`src/rtl/cgra0_out_packer_fifo_pkg.sv`:
```
// Shared definitions for the CGRA output packer FIFO slice.
//   OUT_STRB_FULL / OUT_STRB_HALF : lane-valid codes stored with each packed word
//   flush_state_e                 : flush FSM states
//   cnt_w()                       : width of an occupancy counter for a given depth
package cgra0_out_packer_fifo_pkg;

  localparam logic [1:0] OUT_STRB_FULL = 2'b11;
  localparam logic [1:0] OUT_STRB_HALF = 2'b01;

  typedef enum logic [0:0] {
    IDLE  = 1'b0,
    FLUSH = 1'b1
  } flush_state_e;

  // Counter must represent 0..DEPTH inclusive.
  function automatic int cnt_w(input int depth);
    return $clog2(depth) + 1;
  endfunction

endpackage

```
`src/rtl/cgra0_out_packer_fifo_if.sv`:
```
// Bus between an output PE / host-DMA side and the packer FIFO.
//   master : drives the PE write stream, flush and rd_ready; observes status
//   slave  : the packer FIFO itself
interface cgra0_out_packer_fifo_if
  import cgra0_out_packer_fifo_pkg::*;
#(
  parameter int DATA_WIDTH = 32,
  parameter int OUT_WIDTH  = 64,
  parameter int DEPTH      = 16
) ();

  localparam int CNT_W = cnt_w(DEPTH);

  logic                  wr_en;
  logic [DATA_WIDTH-1:0] wr_data;
  logic                  flush;
  logic                  rd_ready;
  logic                  rd_valid;
  logic [OUT_WIDTH-1:0]  rd_data;
  logic [1:0]            rd_strb;
  logic                  almost_full;
  logic                  full;
  logic [CNT_W-1:0]      count;
  logic                  flush_done;
  logic                  overflow;

  modport master (
    output wr_en, wr_data, flush, rd_ready,
    input  rd_valid, rd_data, rd_strb, almost_full, full, count, flush_done, overflow
  );

  modport slave (
    input  wr_en, wr_data, flush, rd_ready,
    output rd_valid, rd_data, rd_strb, almost_full, full, count, flush_done, overflow
  );

endinterface

```
`src/rtl/cgra0_sync_fifo.sv`:
```
// First-word-fall-through synchronous FIFO with combinational read.
//   push/push_data : write request; dropped when full unless popping this cycle
//   pop            : consumer ready; takes effect only when not empty
//   pop_data       : mem[rd_ptr], valid whenever count != 0
//   count/full/almost_full : registered, reflect occupancy after the edge
module cgra0_sync_fifo
  import cgra0_out_packer_fifo_pkg::*;
#(
  parameter int WIDTH     = 66,
  parameter int DEPTH     = 16,
  parameter int AF_MARGIN = 4,
  localparam int CNT_W    = cnt_w(DEPTH),
  localparam int AW       = $clog2(DEPTH)
) (
  input  logic             clk,
  input  logic             rst,
  input  logic             push,
  input  logic [WIDTH-1:0] push_data,
  input  logic             pop,
  output logic [WIDTH-1:0] pop_data,
  output logic [CNT_W-1:0] count,
  output logic             full,
  output logic             almost_full
);

  localparam logic [CNT_W-1:0] FULL_LEVEL = CNT_W'(DEPTH);
  // Unsigned threshold; AF_MARGIN=0 collapses it onto FULL_LEVEL.
  localparam logic [CNT_W-1:0] AF_LEVEL   = CNT_W'(DEPTH - AF_MARGIN);

  logic [WIDTH-1:0] mem [DEPTH];
  logic [AW-1:0]    wr_ptr, rd_ptr;
  logic [CNT_W-1:0] count_d;
  logic             do_push, do_pop;

  assign do_pop  = pop & (count != '0);
  assign do_push = push & (~full | do_pop);

  assign pop_data = mem[rd_ptr];

  always_comb begin
    count_d = count;
    if (do_push && !do_pop)      count_d = count + CNT_W'(1);
    else if (do_pop && !do_push) count_d = count - CNT_W'(1);
  end

  // Pointers are exactly AW bits wide, so DEPTH being a power of two makes
  // the natural rollover the modulo-DEPTH wrap.
  always_ff @(posedge clk) begin
    if (rst) begin
      wr_ptr      <= '0;
      rd_ptr      <= '0;
      count       <= '0;
      full        <= 1'b0;
      almost_full <= 1'b0;
    end else begin
      if (do_push) wr_ptr <= wr_ptr + AW'(1);
      if (do_pop)  rd_ptr <= rd_ptr + AW'(1);
      count       <= count_d;
      full        <= (count_d == FULL_LEVEL);
      almost_full <= (count_d >= AF_LEVEL);
    end
  end

  // NOTE: storage has no reset; contents are only observable once count != 0,
  // and leaving it out lets the array map onto plain RAM/flops without a reset net.
  always_ff @(posedge clk) begin
    if (do_push) mem[wr_ptr] <= push_data;
  end

endmodule

```
`src/rtl/cgra0_out_packer_fifo.sv`:
```
// Packs pairs of 32-bit PE results into 64-bit words and buffers them in a
// FWFT FIFO for the host/DMA side.
//   clk, rst : clock and synchronous active-high reset
//   bus      : slave side of cgra0_out_packer_fifo_if (PE write stream, flush,
//              valid/ready read port, strobes, occupancy, flush_done, overflow)
// A flush emits any held odd result as a half word (strb 01); almost_full lets
// the controller drop en before the PE pipeline overruns the buffer.
module cgra0_out_packer_fifo
  import cgra0_out_packer_fifo_pkg::*;
#(
  parameter int DATA_WIDTH = 32,
  parameter int OUT_WIDTH  = 2 * DATA_WIDTH,
  parameter int DEPTH      = 16,
  parameter int AF_MARGIN  = 4
) (
  input logic clk,
  input logic rst,
  cgra0_out_packer_fifo_if.slave bus
);

  localparam int WORD_W = OUT_WIDTH + 2;
  localparam int CNT_W  = cnt_w(DEPTH);

  flush_state_e          state_q, state_d;
  logic                  half_q, half_d;
  logic [DATA_WIDTH-1:0] held_q, held_d;
  logic                  overflow_q, ovf_set;
  logic                  flush_done_q, done_d;

  logic                  push;
  logic [WORD_W-1:0]     push_word;
  logic [WORD_W-1:0]     head_word;
  logic                  pop;
  logic                  slot_free;
  logic [CNT_W-1:0]      fifo_count;
  logic                  fifo_full, fifo_af;

  assign pop       = (fifo_count != '0) & bus.rd_ready;
  // A slot exists if not full, or if the head leaves in this same cycle.
  assign slot_free = ~fifo_full | pop;

  // NOTE: every signal gets a default at the top of the block so no path
  // leaves it unassigned; that is what keeps this combinational and latch-free.
  always_comb begin
    state_d   = state_q;
    half_d    = half_q;
    held_d    = held_q;
    done_d    = 1'b0;
    ovf_set   = 1'b0;
    push      = 1'b0;
    push_word = '0;

    case (state_q)
      IDLE: begin
        if (bus.wr_en) begin
          if (!half_q) begin
            held_d = bus.wr_data;
            half_d = 1'b1;
          end else begin
            push      = 1'b1;
            push_word = {OUT_STRB_FULL, bus.wr_data, held_q};
            // Pair is consumed even if dropped so later pairing stays aligned.
            half_d    = 1'b0;
            if (!slot_free) ovf_set = 1'b1;
          end
        end
        // Flush sees the result of any same-cycle write.
        if (bus.flush) begin
          if (!half_d) done_d  = 1'b1;
          else         state_d = FLUSH;
        end
      end

      FLUSH: begin
        // Writes are not accepted here; the controller should hold en low.
        if (bus.wr_en) ovf_set = 1'b1;
        if (slot_free) begin
          push      = 1'b1;
          push_word = {OUT_STRB_HALF, {DATA_WIDTH{1'b0}}, held_q};
          half_d    = 1'b0;
          done_d    = 1'b1;
          state_d   = IDLE;
        end
      end

      default: state_d = IDLE;
    endcase
  end

  always_ff @(posedge clk) begin
    if (rst) begin
      state_q      <= IDLE;
      half_q       <= 1'b0;
      held_q       <= '0;
      overflow_q   <= 1'b0;
      flush_done_q <= 1'b0;
    end else begin
      state_q      <= state_d;
      half_q       <= half_d;
      held_q       <= held_d;
      flush_done_q <= done_d;
      if (ovf_set) overflow_q <= 1'b1;
    end
  end

  cgra0_sync_fifo #(
    .WIDTH     (WORD_W),
    .DEPTH     (DEPTH),
    .AF_MARGIN (AF_MARGIN)
  ) u_fifo (
    .clk         (clk),
    .rst         (rst),
    .push        (push),
    .push_data   (push_word),
    .pop         (bus.rd_ready),
    .pop_data    (head_word),
    .count       (fifo_count),
    .full        (fifo_full),
    .almost_full (fifo_af)
  );

  assign bus.rd_valid    = (fifo_count != '0);
  assign bus.rd_data     = head_word[OUT_WIDTH-1:0];
  assign bus.rd_strb     = head_word[WORD_W-1:OUT_WIDTH];
  assign bus.count       = fifo_count;
  assign bus.full        = fifo_full;
  assign bus.almost_full = fifo_af;
  assign bus.flush_done  = flush_done_q;
  assign bus.overflow    = overflow_q;

endmodule

```
`src/flat_wrapper.sv`:
```
// flat-port wrapper written by rule: the top's interface ports become plain ports
module cgra0_out_packer_fifo_flat import cgra0_out_packer_fifo_pkg::*;
#(
  parameter int DATA_WIDTH = 32,
  parameter int OUT_WIDTH  = 2 * DATA_WIDTH,
  parameter int DEPTH      = 16,
  parameter int AF_MARGIN  = 4
)
  (clk, rst, bus_wr_en, bus_wr_data, bus_flush, bus_rd_ready, bus_rd_valid, bus_rd_data, bus_rd_strb, bus_almost_full, bus_full, bus_count, bus_flush_done, bus_overflow);
  cgra0_out_packer_fifo_if #(.DATA_WIDTH(DATA_WIDTH), .OUT_WIDTH(OUT_WIDTH), .DEPTH(DEPTH)) bus_i ();
  input logic clk;
  input logic rst;
  input wire logic [$bits(bus_i.wr_en)-1:0] bus_wr_en;
  input wire logic [$bits(bus_i.wr_data)-1:0] bus_wr_data;
  input wire logic [$bits(bus_i.flush)-1:0] bus_flush;
  input wire logic [$bits(bus_i.rd_ready)-1:0] bus_rd_ready;
  output wire logic [$bits(bus_i.rd_valid)-1:0] bus_rd_valid;
  output wire logic [$bits(bus_i.rd_data)-1:0] bus_rd_data;
  output wire logic [$bits(bus_i.rd_strb)-1:0] bus_rd_strb;
  output wire logic [$bits(bus_i.almost_full)-1:0] bus_almost_full;
  output wire logic [$bits(bus_i.full)-1:0] bus_full;
  output wire logic [$bits(bus_i.count)-1:0] bus_count;
  output wire logic [$bits(bus_i.flush_done)-1:0] bus_flush_done;
  output wire logic [$bits(bus_i.overflow)-1:0] bus_overflow;
  assign bus_i.wr_en = bus_wr_en;
  assign bus_i.wr_data = bus_wr_data;
  assign bus_i.flush = bus_flush;
  assign bus_i.rd_ready = bus_rd_ready;
  assign bus_rd_valid = bus_i.rd_valid;
  assign bus_rd_data = bus_i.rd_data;
  assign bus_rd_strb = bus_i.rd_strb;
  assign bus_almost_full = bus_i.almost_full;
  assign bus_full = bus_i.full;
  assign bus_count = bus_i.count;
  assign bus_flush_done = bus_i.flush_done;
  assign bus_overflow = bus_i.overflow;
  cgra0_out_packer_fifo #(.DATA_WIDTH(DATA_WIDTH), .OUT_WIDTH(OUT_WIDTH), .DEPTH(DEPTH), .AF_MARGIN(AF_MARGIN)) u_core (.clk(clk), .rst(rst), .bus(bus_i));
endmodule
```
`config.mk`:
```
export PLATFORM = asap7
export DESIGN_NAME = cgra0_out_packer_fifo_flat
export DESIGN_NICKNAME = d
export VERILOG_FILES = /design/src/rtl/cgra0_out_packer_fifo_pkg.sv /design/src/rtl/cgra0_out_packer_fifo_if.sv /design/src/rtl/cgra0_sync_fifo.sv /design/src/rtl/cgra0_out_packer_fifo.sv /design/src/flat_wrapper.sv
export SDC_FILE = /design/constraint.sdc
export NUM_CORES = 1
export LEC_CHECK = 0
export BUFFER_PORTS_ARGS = -buffer_cell BUFx2_ASAP7_75t_R
export CORE_AREA = 0.5 0.5 62 31.5
export CORNER = BC
export DETAILED_ROUTE_END_ITERATION = 7
export DIE_AREA = 0 0 62.5 32
export GPL_TIMING_DRIVEN = 0
export SYNTH_ARGS = -nofsm -noshare
export SYNTH_HDL_FRONTEND = slang
export SYNTH_HIERARCHICAL = 1
export SYNTH_MINIMUM_KEEP_SIZE = 0
export SYNTH_SLANG_ARGS = --single-unit
```
`constraint.sdc`:
```
# times in ps, capacitances in fF
create_clock -name clk -period 300 [get_ports clk]
set_clock_uncertainty 5 [all_clocks]
set_input_delay 15 -clock clk [delete_from_list [all_inputs] [get_ports clk]]
set_output_delay 15 -clock clk [all_outputs]
set_load 2 [all_outputs]
```
# == Word-level counts from Yosys, hierarchy flattened ==
# Memories as Yosys holds them, arrays and structs flattened. A register that Yosys moved wholly into a read port is not among the register bits.
# Index checks and enable logic that the tools add are counted.
# word_totals
mem_count,1
latch_bits,0
register_bits,51
wordCells,60
mem_bits_rw,1056
mem_bits_ro,0
# memory_table
memory,depth,word_bits,rd,rd_clocked_by_memory_dff,wr,line,text
u_core.u_fifo.mem,16,66,1,1,1,cgra0_sync_fifo.sv:30,logic [WIDTH-1:0] mem [DEPTH];
# classes
magnitude_cmp,1
n_addsub,4
muxes,30
bitwise_logic,6
n_shift,0
n_reduce_logical,6
n_eq_ne,2
div,0
mul,0
# op_table
op,count
two-way mux 66 bit,2
one-hot mux 66 bit (2 select lines),1
two-way mux 65 bit,1
two-way mux 1 bit,17
two-way mux 5 bit,2
one-hot mux 1 bit (2 select lines),5
adder 4 x 1 -> 4 bit (second input constant),2
two-way mux 4 bit,2
adder 5 x 1 -> 5 bit (second input constant),1
== test 5 bit (second input constant),1
greater-or-equal comparator 5 x 4 -> 1 bit (second input constant),1
nonzero test 5 bit,1
subtractor 5 x 1 -> 5 bit (second input constant),1
NOT 1 bit,3
AND reduction 3 bit,1
AND 1 bit,2
logical AND 1 bit,2
logical NOT 1 bit,2
inequality test 2 bit (second input constant),1
OR 1 bit,1

# == Logic depth before layout (Yosys ltp) ==
# Gate-level depths: netlist (run 1).
# depth
ltp_word,11
depth_mapped,16
ltp_nobuf,10

# == Modules after synthesis ==
# Netlist (run 1), hierarchy kept.
# modules_own_cells
mod,area_per_inst_um2,seq_area_each_um2,instances,cells_per_inst
cgra0_sync_fifo,722.862,313.470,1,5799
cgra0_out_packer_fifo,29.073,10.498,1,213

# == Worst setup path before layout (run 1) ==
# Ideal clock, no wire load.
# synth_path
path_type,flip-flop to flip-flop
start,register u_core.u_fifo.count[2]
end,memory u_core.u_fifo.mem[11][41]
setup_slack_ps,-44.8
synth_period_minus_slack_ps,344.8
stages_incl_launch_ff,16
setup_ps,15.2
arrival_time_ps,324.6
path_cell_list,DFFHQNx1 > INVx1 > OR5x1 > BUFx6f > NOR2x2 > OA21x2 > BUFx6f > BUFx12f > INVx2 > BUFx2 > AND4x1 > BUFx2 > BUFx2 > BUFx3 > NOR2x1 > AO21x1
# synth_between
elab_chain_cells,8
# synth_lines
element,line,text
"start, declared",cgra0_sync_fifo.sv:21,"output logic [CNT_W-1:0] count,"
"start signal, assigned",cgra0_sync_fifo.sv:58,count <= count_d;
nonzero test 5 bit,-,
named net bus_rd_valid,flat_wrapper.sv:17,output wire logic [$bits(bus_i.rd_valid)-1:0] bus_rd_valid;
AND 1 bit,"cgra0_sync_fifo.sv:35, cgra0_out_packer_fifo.sv:38",
OR 1 bit,"cgra0_sync_fifo.sv:36, cgra0_out_packer_fifo.sv:40",
two-way mux 1 bit,cgra0_out_packer_fifo.sv:77,if (slot_free) begin
one-hot mux 1 bit (2 select lines),cgra0_out_packer_fifo.sv:53,case (state_q)
named net u_core.push,cgra0_out_packer_fifo.sv:30,logic push;
AND 1 bit,cgra0_sync_fifo.sv:36,assign do_push = push & (~full | do_pop);
two-way mux 1 bit,cgra0_sync_fifo.sv:67,if (do_push) mem[wr_ptr] <= push_data;
two-way mux 1 bit (not written as such),cgra0_sync_fifo.sv:67,
"end, declared",cgra0_sync_fifo.sv:30,
# The timed path passes the listed nets, and every way through them passes these cells.

# == Worst setup path in the final report (run 1) ==
# layout_path
start,register u_core.u_fifo.full
end,memory u_core.u_fifo.mem[7][0]
# layout_between
elab_chain_cells,7
word_cells_on_any_way,9
classes_between,mux: 6; bitwise: 3
# layout_lines
element,line,text
"start, declared",cgra0_sync_fifo.sv:22,"output logic full,"
"start signal, assigned",cgra0_sync_fifo.sv:59,full <= (count_d == FULL_LEVEL);
NOT 1 bit,cgra0_out_packer_fifo.sv:40,assign slot_free = ~fifo_full | pop;
OR 1 bit,cgra0_out_packer_fifo.sv:40,
two-way mux 1 bit,cgra0_out_packer_fifo.sv:77,
one-hot mux 1 bit (2 select lines),cgra0_out_packer_fifo.sv:53,
named net u_core.push,cgra0_out_packer_fifo.sv:30,
AND 1 bit,cgra0_sync_fifo.sv:36,
two-way mux 1 bit,cgra0_sync_fifo.sv:67,
two-way mux 1 bit (not written as such),cgra0_sync_fifo.sv:67,
# The timed path passes the listed nets, and every way through them passes these cells.

==> impl_metrics.ini, run 1 <==
[clock_network]
clockBufferDepth = 3
clkTransAtPathRegs_ps = 18
cts.sinks = 1111
cts_made_buffers = 50
clk_latency_ps = 83
root_buffer = BUFx16f
cts_tree = done
htreeDepth = 2

[floorplan]
initial_core_util_pct = 39.8
placementRows = 114
die_h_um = 32
core-area_um2 = 1890
io_pins = 113
dieWidth_um = 62.5
dieArea_um2 = 2000

[yosys]
ys_async_sr_fraction_pct = 0
synth_area_leader_cell = DFFHQNx1
synth_area_leaders = DFFHQNx1, AO21x1, NOR2x1, NAND2x1, OA211x2
synthCells = 6012
ys_types = 30
synth_area_um2 = 752
yosysMostFrequentCell = DFFHQNx1
synth_nets = 6049
seq_area_frac_synth_pct = 43.1
synth_top_cell_area_share_pct = 43.1
syn_avg_cell_area_um2 = 0.125
synth-main-ff-cell = DFFHQNx1
synth_warnings = 34
yosys-top-cells-count = DFFHQNx1, AO21x1, NOR2x1, NAND2x1, OA211x2
synth-seq-cells = 1111

[critical_path]
setup.worst_path.start = u_core/u_fifo/full
path_cells = INVx2, INVx2, OAI21x1, OA21x2, INVx11, BUFx6f, INVx5, OR3x1, BUFx6f, BUFx12f, BUFx12f, BUFx3, NAND2x1, OA21x2
r2r-end = u_core/u_fifo/mem[7][0]
crit_path_max_fanout = 8
critPathMaxStageDelay_ps = 51
r2r_slack_ps = -54
crit_required_ps = 362
critPathArrivalTime_ps = 416
path_buf_inv = 9
crit_slowest_cell = DFFHQNx2
worstSetupPathType = flop to flop
crit_cells = 14
crit_end = u_core/u_fifo/mem[7][0]
r2r_start = u_core/u_fifo/full
crit_family = buffers and inverters
r2r_cells = 14
start_kind = flop
crit_path_end_kind = flop

[global_route]
grt_max_degree = 28
grt_first_pass_wirelength_um = 33300
grt_pass1_vias = 47200
grt.total_usage_pct = 14.2
grt_overflow = 0

[timing]
max_freq_ghz = 2.83
rsz0062_at_grt = true
setup_viol_count_final = 1093
worst-slew-pin-transition_ps = 86.2
hold_viol_final = 0
fin_crit_sh_pct = 118
maxSlewViolCount = 0
period_needed_ps = 354
relSlewSlack_pct = 73.1
worst_slack_ps = -53.6

[placed_design]
gp_congestion = 0.619
io_buffers = 112
hpwl_um = 18100

[route]
drc = 0
wirelength_um = 25200
routedWlPerCell_um = 3.64
drtPass1Iterations = 6
ant_nets = 0
via_count = 58400
drt_iter0_drc = 1497
via_per_inst = 8.46

[worst_hold_path]
hold_depth = 7
hp-class = primary input to flop

[outcome]
violations = setup timing
outcome = finished, violations left

[cells_and_area]
antenna_cells = 0
drive_above_1_share_pct = 33.1
nets = 6565
syn2layout_area_growth_pct = 14.7
final_util_pct = 45.6

[run]
max-cap-violations = 0

[power]
power_leakage_nw = 653
power_switching_mw = 5.65
swShare_pct = 31.5
clkPwrFrac_pct = 25.4
pwr-share-seq_pct = 38.5
ir_worst_vdd_mv = 7.67
p_int_mw = 12.3
p_total_mw = 17.9
power_density_nw_per_um2 = 20800
p_comb_share_pct = 36.1
logic make-up after synthesis:
logic type	after synthesis	share of synthesized area, %
flip-flops	1111	43.1
buffers and inverters	1031	8.53
AND/OR/NAND/NOR	1960	23.3
AO/OA/AOI/OAI	1901	24.9
XOR/XNOR	9	0.192
layout make-up:
class                   instances  area [um^2]
clock inverters                 9        0.977
fillers                      9267         1030
well taps                     344         10.0
plain buffers                 530         62.0
repair buffers                477         47.3
clock buffers                  79         25.6
flip-flops and latches       1111          324
multi-input cells            3870          371
inverters                     488         21.8
layer usage:
metal / vias to the layer above / global-route usage (%) / wire length (um)
M1: 20800 / - / -
M2: 32400 / 39.8 / 10700
M3: 4983 / 21.7 / 9320
M4: 299 / 8.03 / 4780
M5: 12 / 1.23 / 309
M6: 0 / 0 / 10
M7: - / 0 / 0
repair_timing:
action                                  4_1_cts  5_1_grt
hold buffers                                187        0
gates cloned                                 17       41
pin swaps                                     6       26
hold endpoints to repair                    531        0
endpoints found under the setup margin     1130     1130
gates resized for setup                     423      425
setup buffers                                37       86
worst min path at each step:
stage               startpoint                 endpoint  slack (ps)
6_report       bus_wr_data[29]        u_core/held_q[29]          17
5_1_grt        bus_wr_data[29]        u_core/held_q[29]           8
4_1_cts        bus_wr_data[29]        u_core/held_q[29]         0.4
3_5_place_dp               rst  u_core/u_fifo/wr_ptr[0]          34
3_3_place_gp               rst  u_core/u_fifo/wr_ptr[0]          34
2_1_floorplan              rst    u_core/bus.flush_done           5
power groups by stage:
| stage | Clock, mW | Combinational, mW | Sequential (mW) |
|---|---|---|---|
| finish | 4.55 | 6.48 | 6.90 |
| global route | 4.69 | 6.64 | 6.91 |
| CTS | 4.54 | 6.24 | 6.89 |
| detailed placement | 0 | 5.73 | 7.09 |
| global placement | 0 | 5.70 | 7.09 |
| floorplan | 0 | 4.48 | 7.06 |
layout by cell type (no fill, tap or decap), drive strengths merged:
cell	count
AND2	44
AND3	74
AND4	9
AND5	10
AO21	1059
AO32	1
AOI21	2
BUF	1086
CKINVDC	1
DFFHQN	1111
INV	496
NAND2	705
NOR2	896
NOR3	2
OA21	271
OA211	496
OA22	1
OAI21	71
OR2	71
OR3	143
OR4	5
OR5	1
XNOR2	7
XOR2	2
sequential cells by signal, summed over array words and instances, names as in the netlist, named ones only:
signal,cells
u_core/u_fifo/mem,1056
u_core/held_q,32
u_core/u_fifo/count,5
u_core/u_fifo/rd_ptr,4
u_core/u_fifo/wr_ptr,4
u_core/bus.flush_done,1
u_core/bus.overflow,1
u_core/half_q,1
u_core/state_q,1
u_core/u_fifo/almost_full,1
u_core/u_fifo/full,1
worst min-delay path: stages:
cell and delay (ps):
BUFx2 10, BUFx2 12, BUFx2 12, BUFx2 13, BUFx2 15, OA211x2 21
BUFx2 13
through the flow:
stage,std cells,setup slack (ps),hold WS [ps],instance area [um^2],setup TNS [ps]
after floorplan,6012,-1.57,4.73,756,-45.5
after global placement,6468,-104,34.0,774,-64404
after detailed placement,6468,-106,34.2,774,-66651
after CTS,6796,-57.2,0.406,832,-42832
after global routing,6908,-58.9,8.39,862,-36520
final,6908,-53.6,17.1,862,-27308
Power figures use the tool's default switching activity.
==> run 2: changes to the inputs <==
Settings changed: SKIP_LAST_GASP from default to 1.
Clock period 300 ps to 334 ps, I/O delays scaled along.
==> impl_metrics.ini, run 2 (synthesized netlist as in run 1, its figures left out) <==
[outcome]
outcome = finished, violations left
violations = setup timing

[placed_design]
place_ws_ps = -107
gp_congestion = 0.619
io_buffers = 112
hpwl_um = 18100

[timing]
relSlewSlack_pct = 75.5
period_needed_ps = 349
worst-slew-pin-transition_ps = 78.3
max_freq_ghz = 2.86
fin_crit_sh_pct = 105
finalSetupTns_ps = -640
setup_viol_count_final = 70
hold_viol_final = 0
hold_ws_ps = 14.6
rsz0062_at_grt = true
worst_slack_ps = -15.3
maxSlewViolCount = 0

[route]
wl_m4_um = 4850
via_count = 58100
m2_length_um = 10600
drt_iter0_drc = 1369
ant_nets = 0
routedWlPerCell_um = 3.62
top_layer_used = M6
wirelength_um = 24700
drtPass1Iterations = 5
routed-wl-m3_um = 9010
drc = 0
via_per_inst = 8.49

[global_route]
grt.total_usage_pct = 14.3
grt_pass1_vias = 47300
grt_first_pass_wirelength_um = 33500
grt_overflow = 0
grt_max_degree = 29

[worst_hold_path]
hp-class = primary input to flop

[critical_path]
start_kind = flop
critPathArrivalTime_ps = 328
r2r_slack_ps = -3
r2r_cells = 10
crit_end = bus_rd_data[34]
crit_path_max_fanout = 8
crit_required_ps = 312
crit_path_end_kind = primary output
r2r_start = u_core/u_fifo/full
worstSetupPathType = flop to primary output
r2r-end = u_core/u_fifo/mem[9][13]

[cells_and_area]
top_register = u_core/u_fifo/mem
antenna_cells = 0
nets = 6489
largest_reg_flops = 1056
layout_common_cells = DFFHQNx1, AO21x1, NOR2x1
drive_above_1_share_pct = 30.4
final_util_pct = 44.2
syn2layout_area_growth_pct = 11.2
reg_top3 = u_core/u_fifo/mem (1056), u_core/held_q (32), u_core/u_fifo/count (5)
final_common_cell = DFFHQNx1

[floorplan]
dieArea_um2 = 2000
io_pins = 113
placementRows = 114
core-area_um2 = 1890
dieWidth_um = 62.5
initial_core_util_pct = 39.8
die_h_um = 32

[clock_network]
cts_tree = done
root_buffer = BUFx16f
cts.sinks = 1111
clkTransAtPathRegs_ps = 17
cts_made_buffers = 50
htreeDepth = 2
clk_latency_ps = 81
clockBufferDepth = 3

[power]
p_total_mw = 16.2
power_density_nw_per_um2 = 19400
power_leakage_nw = 608
ir_worst_vdd_mv = 6.72

[run]
max-cap-violations = 0
run 2: cell types whose count changed in the layout (fill, tap and decap cells not counted), moves of 28 or more:
cell	before	now
BUFx3	205	159
NOR2x2	112	31
NAND2x2	28	0
BUFx12f	120	52
NOR2x1	784	865
BUFx2	532	604
BUFx6f	111	80
NAND2x1	677	705
run 2: through the flow:
| step | cell area [um^2] | cells |
|---|---|---|
| 2_1_floorplan | 752 | 6012 |
| 3_3_place_gp | 770 | 6468 |
| 3_5_place_dp | 770 | 6468 |
| 4_1_cts | 831 | 6809 |
| 5_1_grt | 836 | 6835 |
| 6_report | 836 | 6835 |
run 2: worst max-delay path, cell delays in order (launching register included):
cell and delay, ps:
DFFHQNx1 40, BUFx6f 17, INVx5 9, BUFx12f 14, BUFx6f 24, BUFx12f 15
OA211x2 25, OR3x1 26, AND3x1 16, AO21x2 22, BUFx3 16
run 2: repair_timing:
item	CTS	global route
resized for setup	398	86
endpoints found under the setup margin	1129	887
hold buffers	184	0
setup buffers	49	26
pin swaps	10	4
gates cloned	20	3
endpoints found under the hold margin	481	0
run 2: how the worst min path moves through the flow:
stage | from | endpoint | slack, ps | cells past startpoint
2_1_floorplan | rst | u_core/bus.flush_done | 6 | 1
3_3_place_gp | rst | u_core/u_fifo/wr_ptr[0] | 33 | 2
3_5_place_dp | rst | u_core/u_fifo/wr_ptr[0] | 33 | 2
4_1_cts | rst | u_core/u_fifo/wr_ptr[0] | 2 | 7
5_1_grt | bus_rd_ready | u_core/u_fifo/rd_ptr[0] | 9 | 7
6_report | bus_rd_ready | u_core/u_fifo/rd_ptr[0] | 15 | 7
run 2: report_power, final:
group,internal (mW),switching (mW),total [mW]
registers,5.81,0.374,6.18
clock network,2.43,1.83,4.26
logic,2.88,2.87,5.75
total,11.1,5.07,16.2
run 2: cell type report:
type                    instances  area, um^2
repair buffers                393        32.9
clock inverters                 9        1.04
multi-input cells            3870         364
clock buffers                  82        27.3
well taps                     344        10.0
flip-flops and latches       1111         324
plain buffers                 538        54.9
inverters                     488        21.7
fillers                      9419        1060
run 2: per-layer routing:
layer  vias up  GRT usage, %
M1       20600             -
M2       32100          38.9
M3        5058          21.7
M4         331          9.51
M5          18          1.05
M6           0             0
M7           -             0
==> run 3: changes to the inputs <==
Settings changed: ABC_AREA from default to 0, CORE_AREA 0.5 0.5 62 31.5 to 2.5 2.5 64 33.5, DIE_AREA 0 0 62.5 32 to 0 0 66.5 36.
Clock period 334 ps to 430 ps, I/O delays scaled along.
==> impl_metrics.ini, run 3 (synthesized netlist as in run 1, its figures left out) <==
[outcome]
outcome = finished clean

[cells_and_area]
num-fill-cells = 9363
top_register = u_core/u_fifo/mem
reg_top3 = u_core/u_fifo/mem (1056), u_core/held_q (32), u_core/u_fifo/count (5)
drive_above_1_share_pct = 29.1
final_area_um2 = 814
syn2layout_area_growth_pct = 8.25
antenna_cells = 0
layout_common_cells = DFFHQNx1, AO21x1, NOR2x1
final_common_cell = DFFHQNx1
final_util_pct = 43.0
nets = 6397
largest_reg_flops = 1056

[floorplan]
initial_core_util_pct = 39.8
io_pins = 113
die_h_um = 36
dieArea_um2 = 2390
placementRows = 114
core-area_um2 = 1890
dieWidth_um = 66.5

[worst_hold_path]
hold_depth = 6
hp-class = primary input to flop
worstHoldStart = bus_wr_data[3]
whs_endpoint = u_core/held_q[3]

[timing]
finalSetupTns_ps = 0
rsz0062_at_grt = true
worst-slew-pin-transition_ps = 117
period_needed_ps = 423
relSlewSlack_pct = 63.3
setup_viol_count_final = 0
max_freq_ghz = 2.36
hold_viol_final = 0
maxSlewViolCount = 0
fin_crit_sh_pct = 98.3
worst_slack_ps = 7.10

[route]
wirelength_um = 24200
drt_iter0_drc = 1328
ant_nets = 0
via_per_inst = 8.52
via_count = 57500
drc = 0
routedWlPerCell_um = 3.59
drtPass1Iterations = 6

[clock_network]
clkTransAtPathRegs_ps = 17
root_buffer = BUFx16f
htreeDepth = 2
cts.sinks = 1111
clockBufferDepth = 3
cts_tree = done
cts_made_buffers = 50
clk_latency_ps = 83

[power]
ir_worst_vdd_mv = 5.54
power_density_nw_per_um2 = 15200
power_leakage_nw = 568

[critical_path]
crit_path_max_fanout = 11
crit_required_ps = 493
r2r_cells = 16
critPathArrivalTime_ps = 486
r2r_slack_ps = 7
r2r_start = u_core/u_fifo/count[0]
worstSetupPathType = flop to flop
r2r-end = u_core/u_fifo/mem[7][54]
start_kind = flop
crit_path_end_kind = flop

[run]
max-cap-violations = 0

[global_route]
grt_pass1_vias = 46800
grt.total_usage_pct = 11.5
grt_first_pass_wirelength_um = 32900
grt_max_degree = 30
grt_overflow = 0

[placed_design]
placed_cell_area_um2 = 770
io_buffers = 112
hpwl_um = 18200
place_ws_ps = -16.5
gp_congestion = 0.624
[run 3: repair_timing]
item	CTS	global route
endpoints found under the hold margin	415	0
setup buffers	0	4
pin swaps	2	0
endpoints found under the setup margin	126	147
gates resized for setup	10	18
hold buffers	181	0
[run 3: power by group]
part           switching, mW  internal (mW)
Sequential             0.295           4.51
Clock                   1.45           1.98
Combinational           2.14           1.96
Total                   3.89           8.45
[run 3: critical path, stage by stage (launching register included)]
cell	delay, ps
DFFHQNx1	36
BUFx3	21
INVx1	19
OR5x1	20
BUFx6f	15
NOR2x2	9
OA21x2	19
BUFx6f	16
BUFx12f	18
INVx3	19
INVx1	19
OR3x1	23
BUFx2	26
BUFx3	30
BUFx6f	34
NAND2x1	10
OA21x2	17
[run 3: worst max-delay path by stage]
stage               slack (ps)                   start                        end  depth (start not counted)
detailed placement         -17  u_core/u_fifo/count[2]   u_core/u_fifo/mem[7][14]                         14
global placement           -17  u_core/u_fifo/count[3]   u_core/u_fifo/mem[7][14]                         14
floorplan                   85  u_core/u_fifo/count[2]  u_core/u_fifo/mem[11][41]                         15
finish                       7  u_core/u_fifo/count[0]   u_core/u_fifo/mem[7][54]                         16
global route                -3  u_core/u_fifo/count[0]   u_core/u_fifo/mem[7][54]                         16
CTS                          2  u_core/u_fifo/count[3]   u_core/u_fifo/mem[6][12]                         14
[run 3: through the flow]
| stage | hold WS, ps | total power [mW] | std cells |
|---|---|---|---|
| floorplan | 11.2 | 8.04 | 6012 |
| global placement | 36.2 | 8.93 | 6468 |
| detailed placement | 35.8 | 8.94 | 6468 |
| CTS | 1.74 | 12.3 | 6742 |
| global route | 4.74 | 12.6 | 6745 |
| finish | 14.4 | 12.3 | 6745 |
[run 3: area by class of cell]
| class | count | area [um^2] | area share, % |
|---|---|---|---|
| multi-input combinational | 3870 | 364 | 44.7 |
| sequential | 1111 | 324 | 39.8 |
| buffer | 542 | 43.4 | 5.33 |
| clock buffer | 73 | 27.9 | 3.43 |
| timing repair buffer | 297 | 21.7 | 2.67 |
| inverter | 488 | 21.4 | 2.63 |
| tap | 344 | 10.0 | 1.23 |
| clock inverter | 20 | 1.79 | 0.220 |
[run 3: per-layer routing]
layer	track usage, %	vias up	wire (um)
M1	-	20400	-
M2	31.4	31800	10300
M3	17.6	4924	8930
M4	7.00	322	4570
M5	1.28	9	399
M6	0	2	24
M7	0	-	0
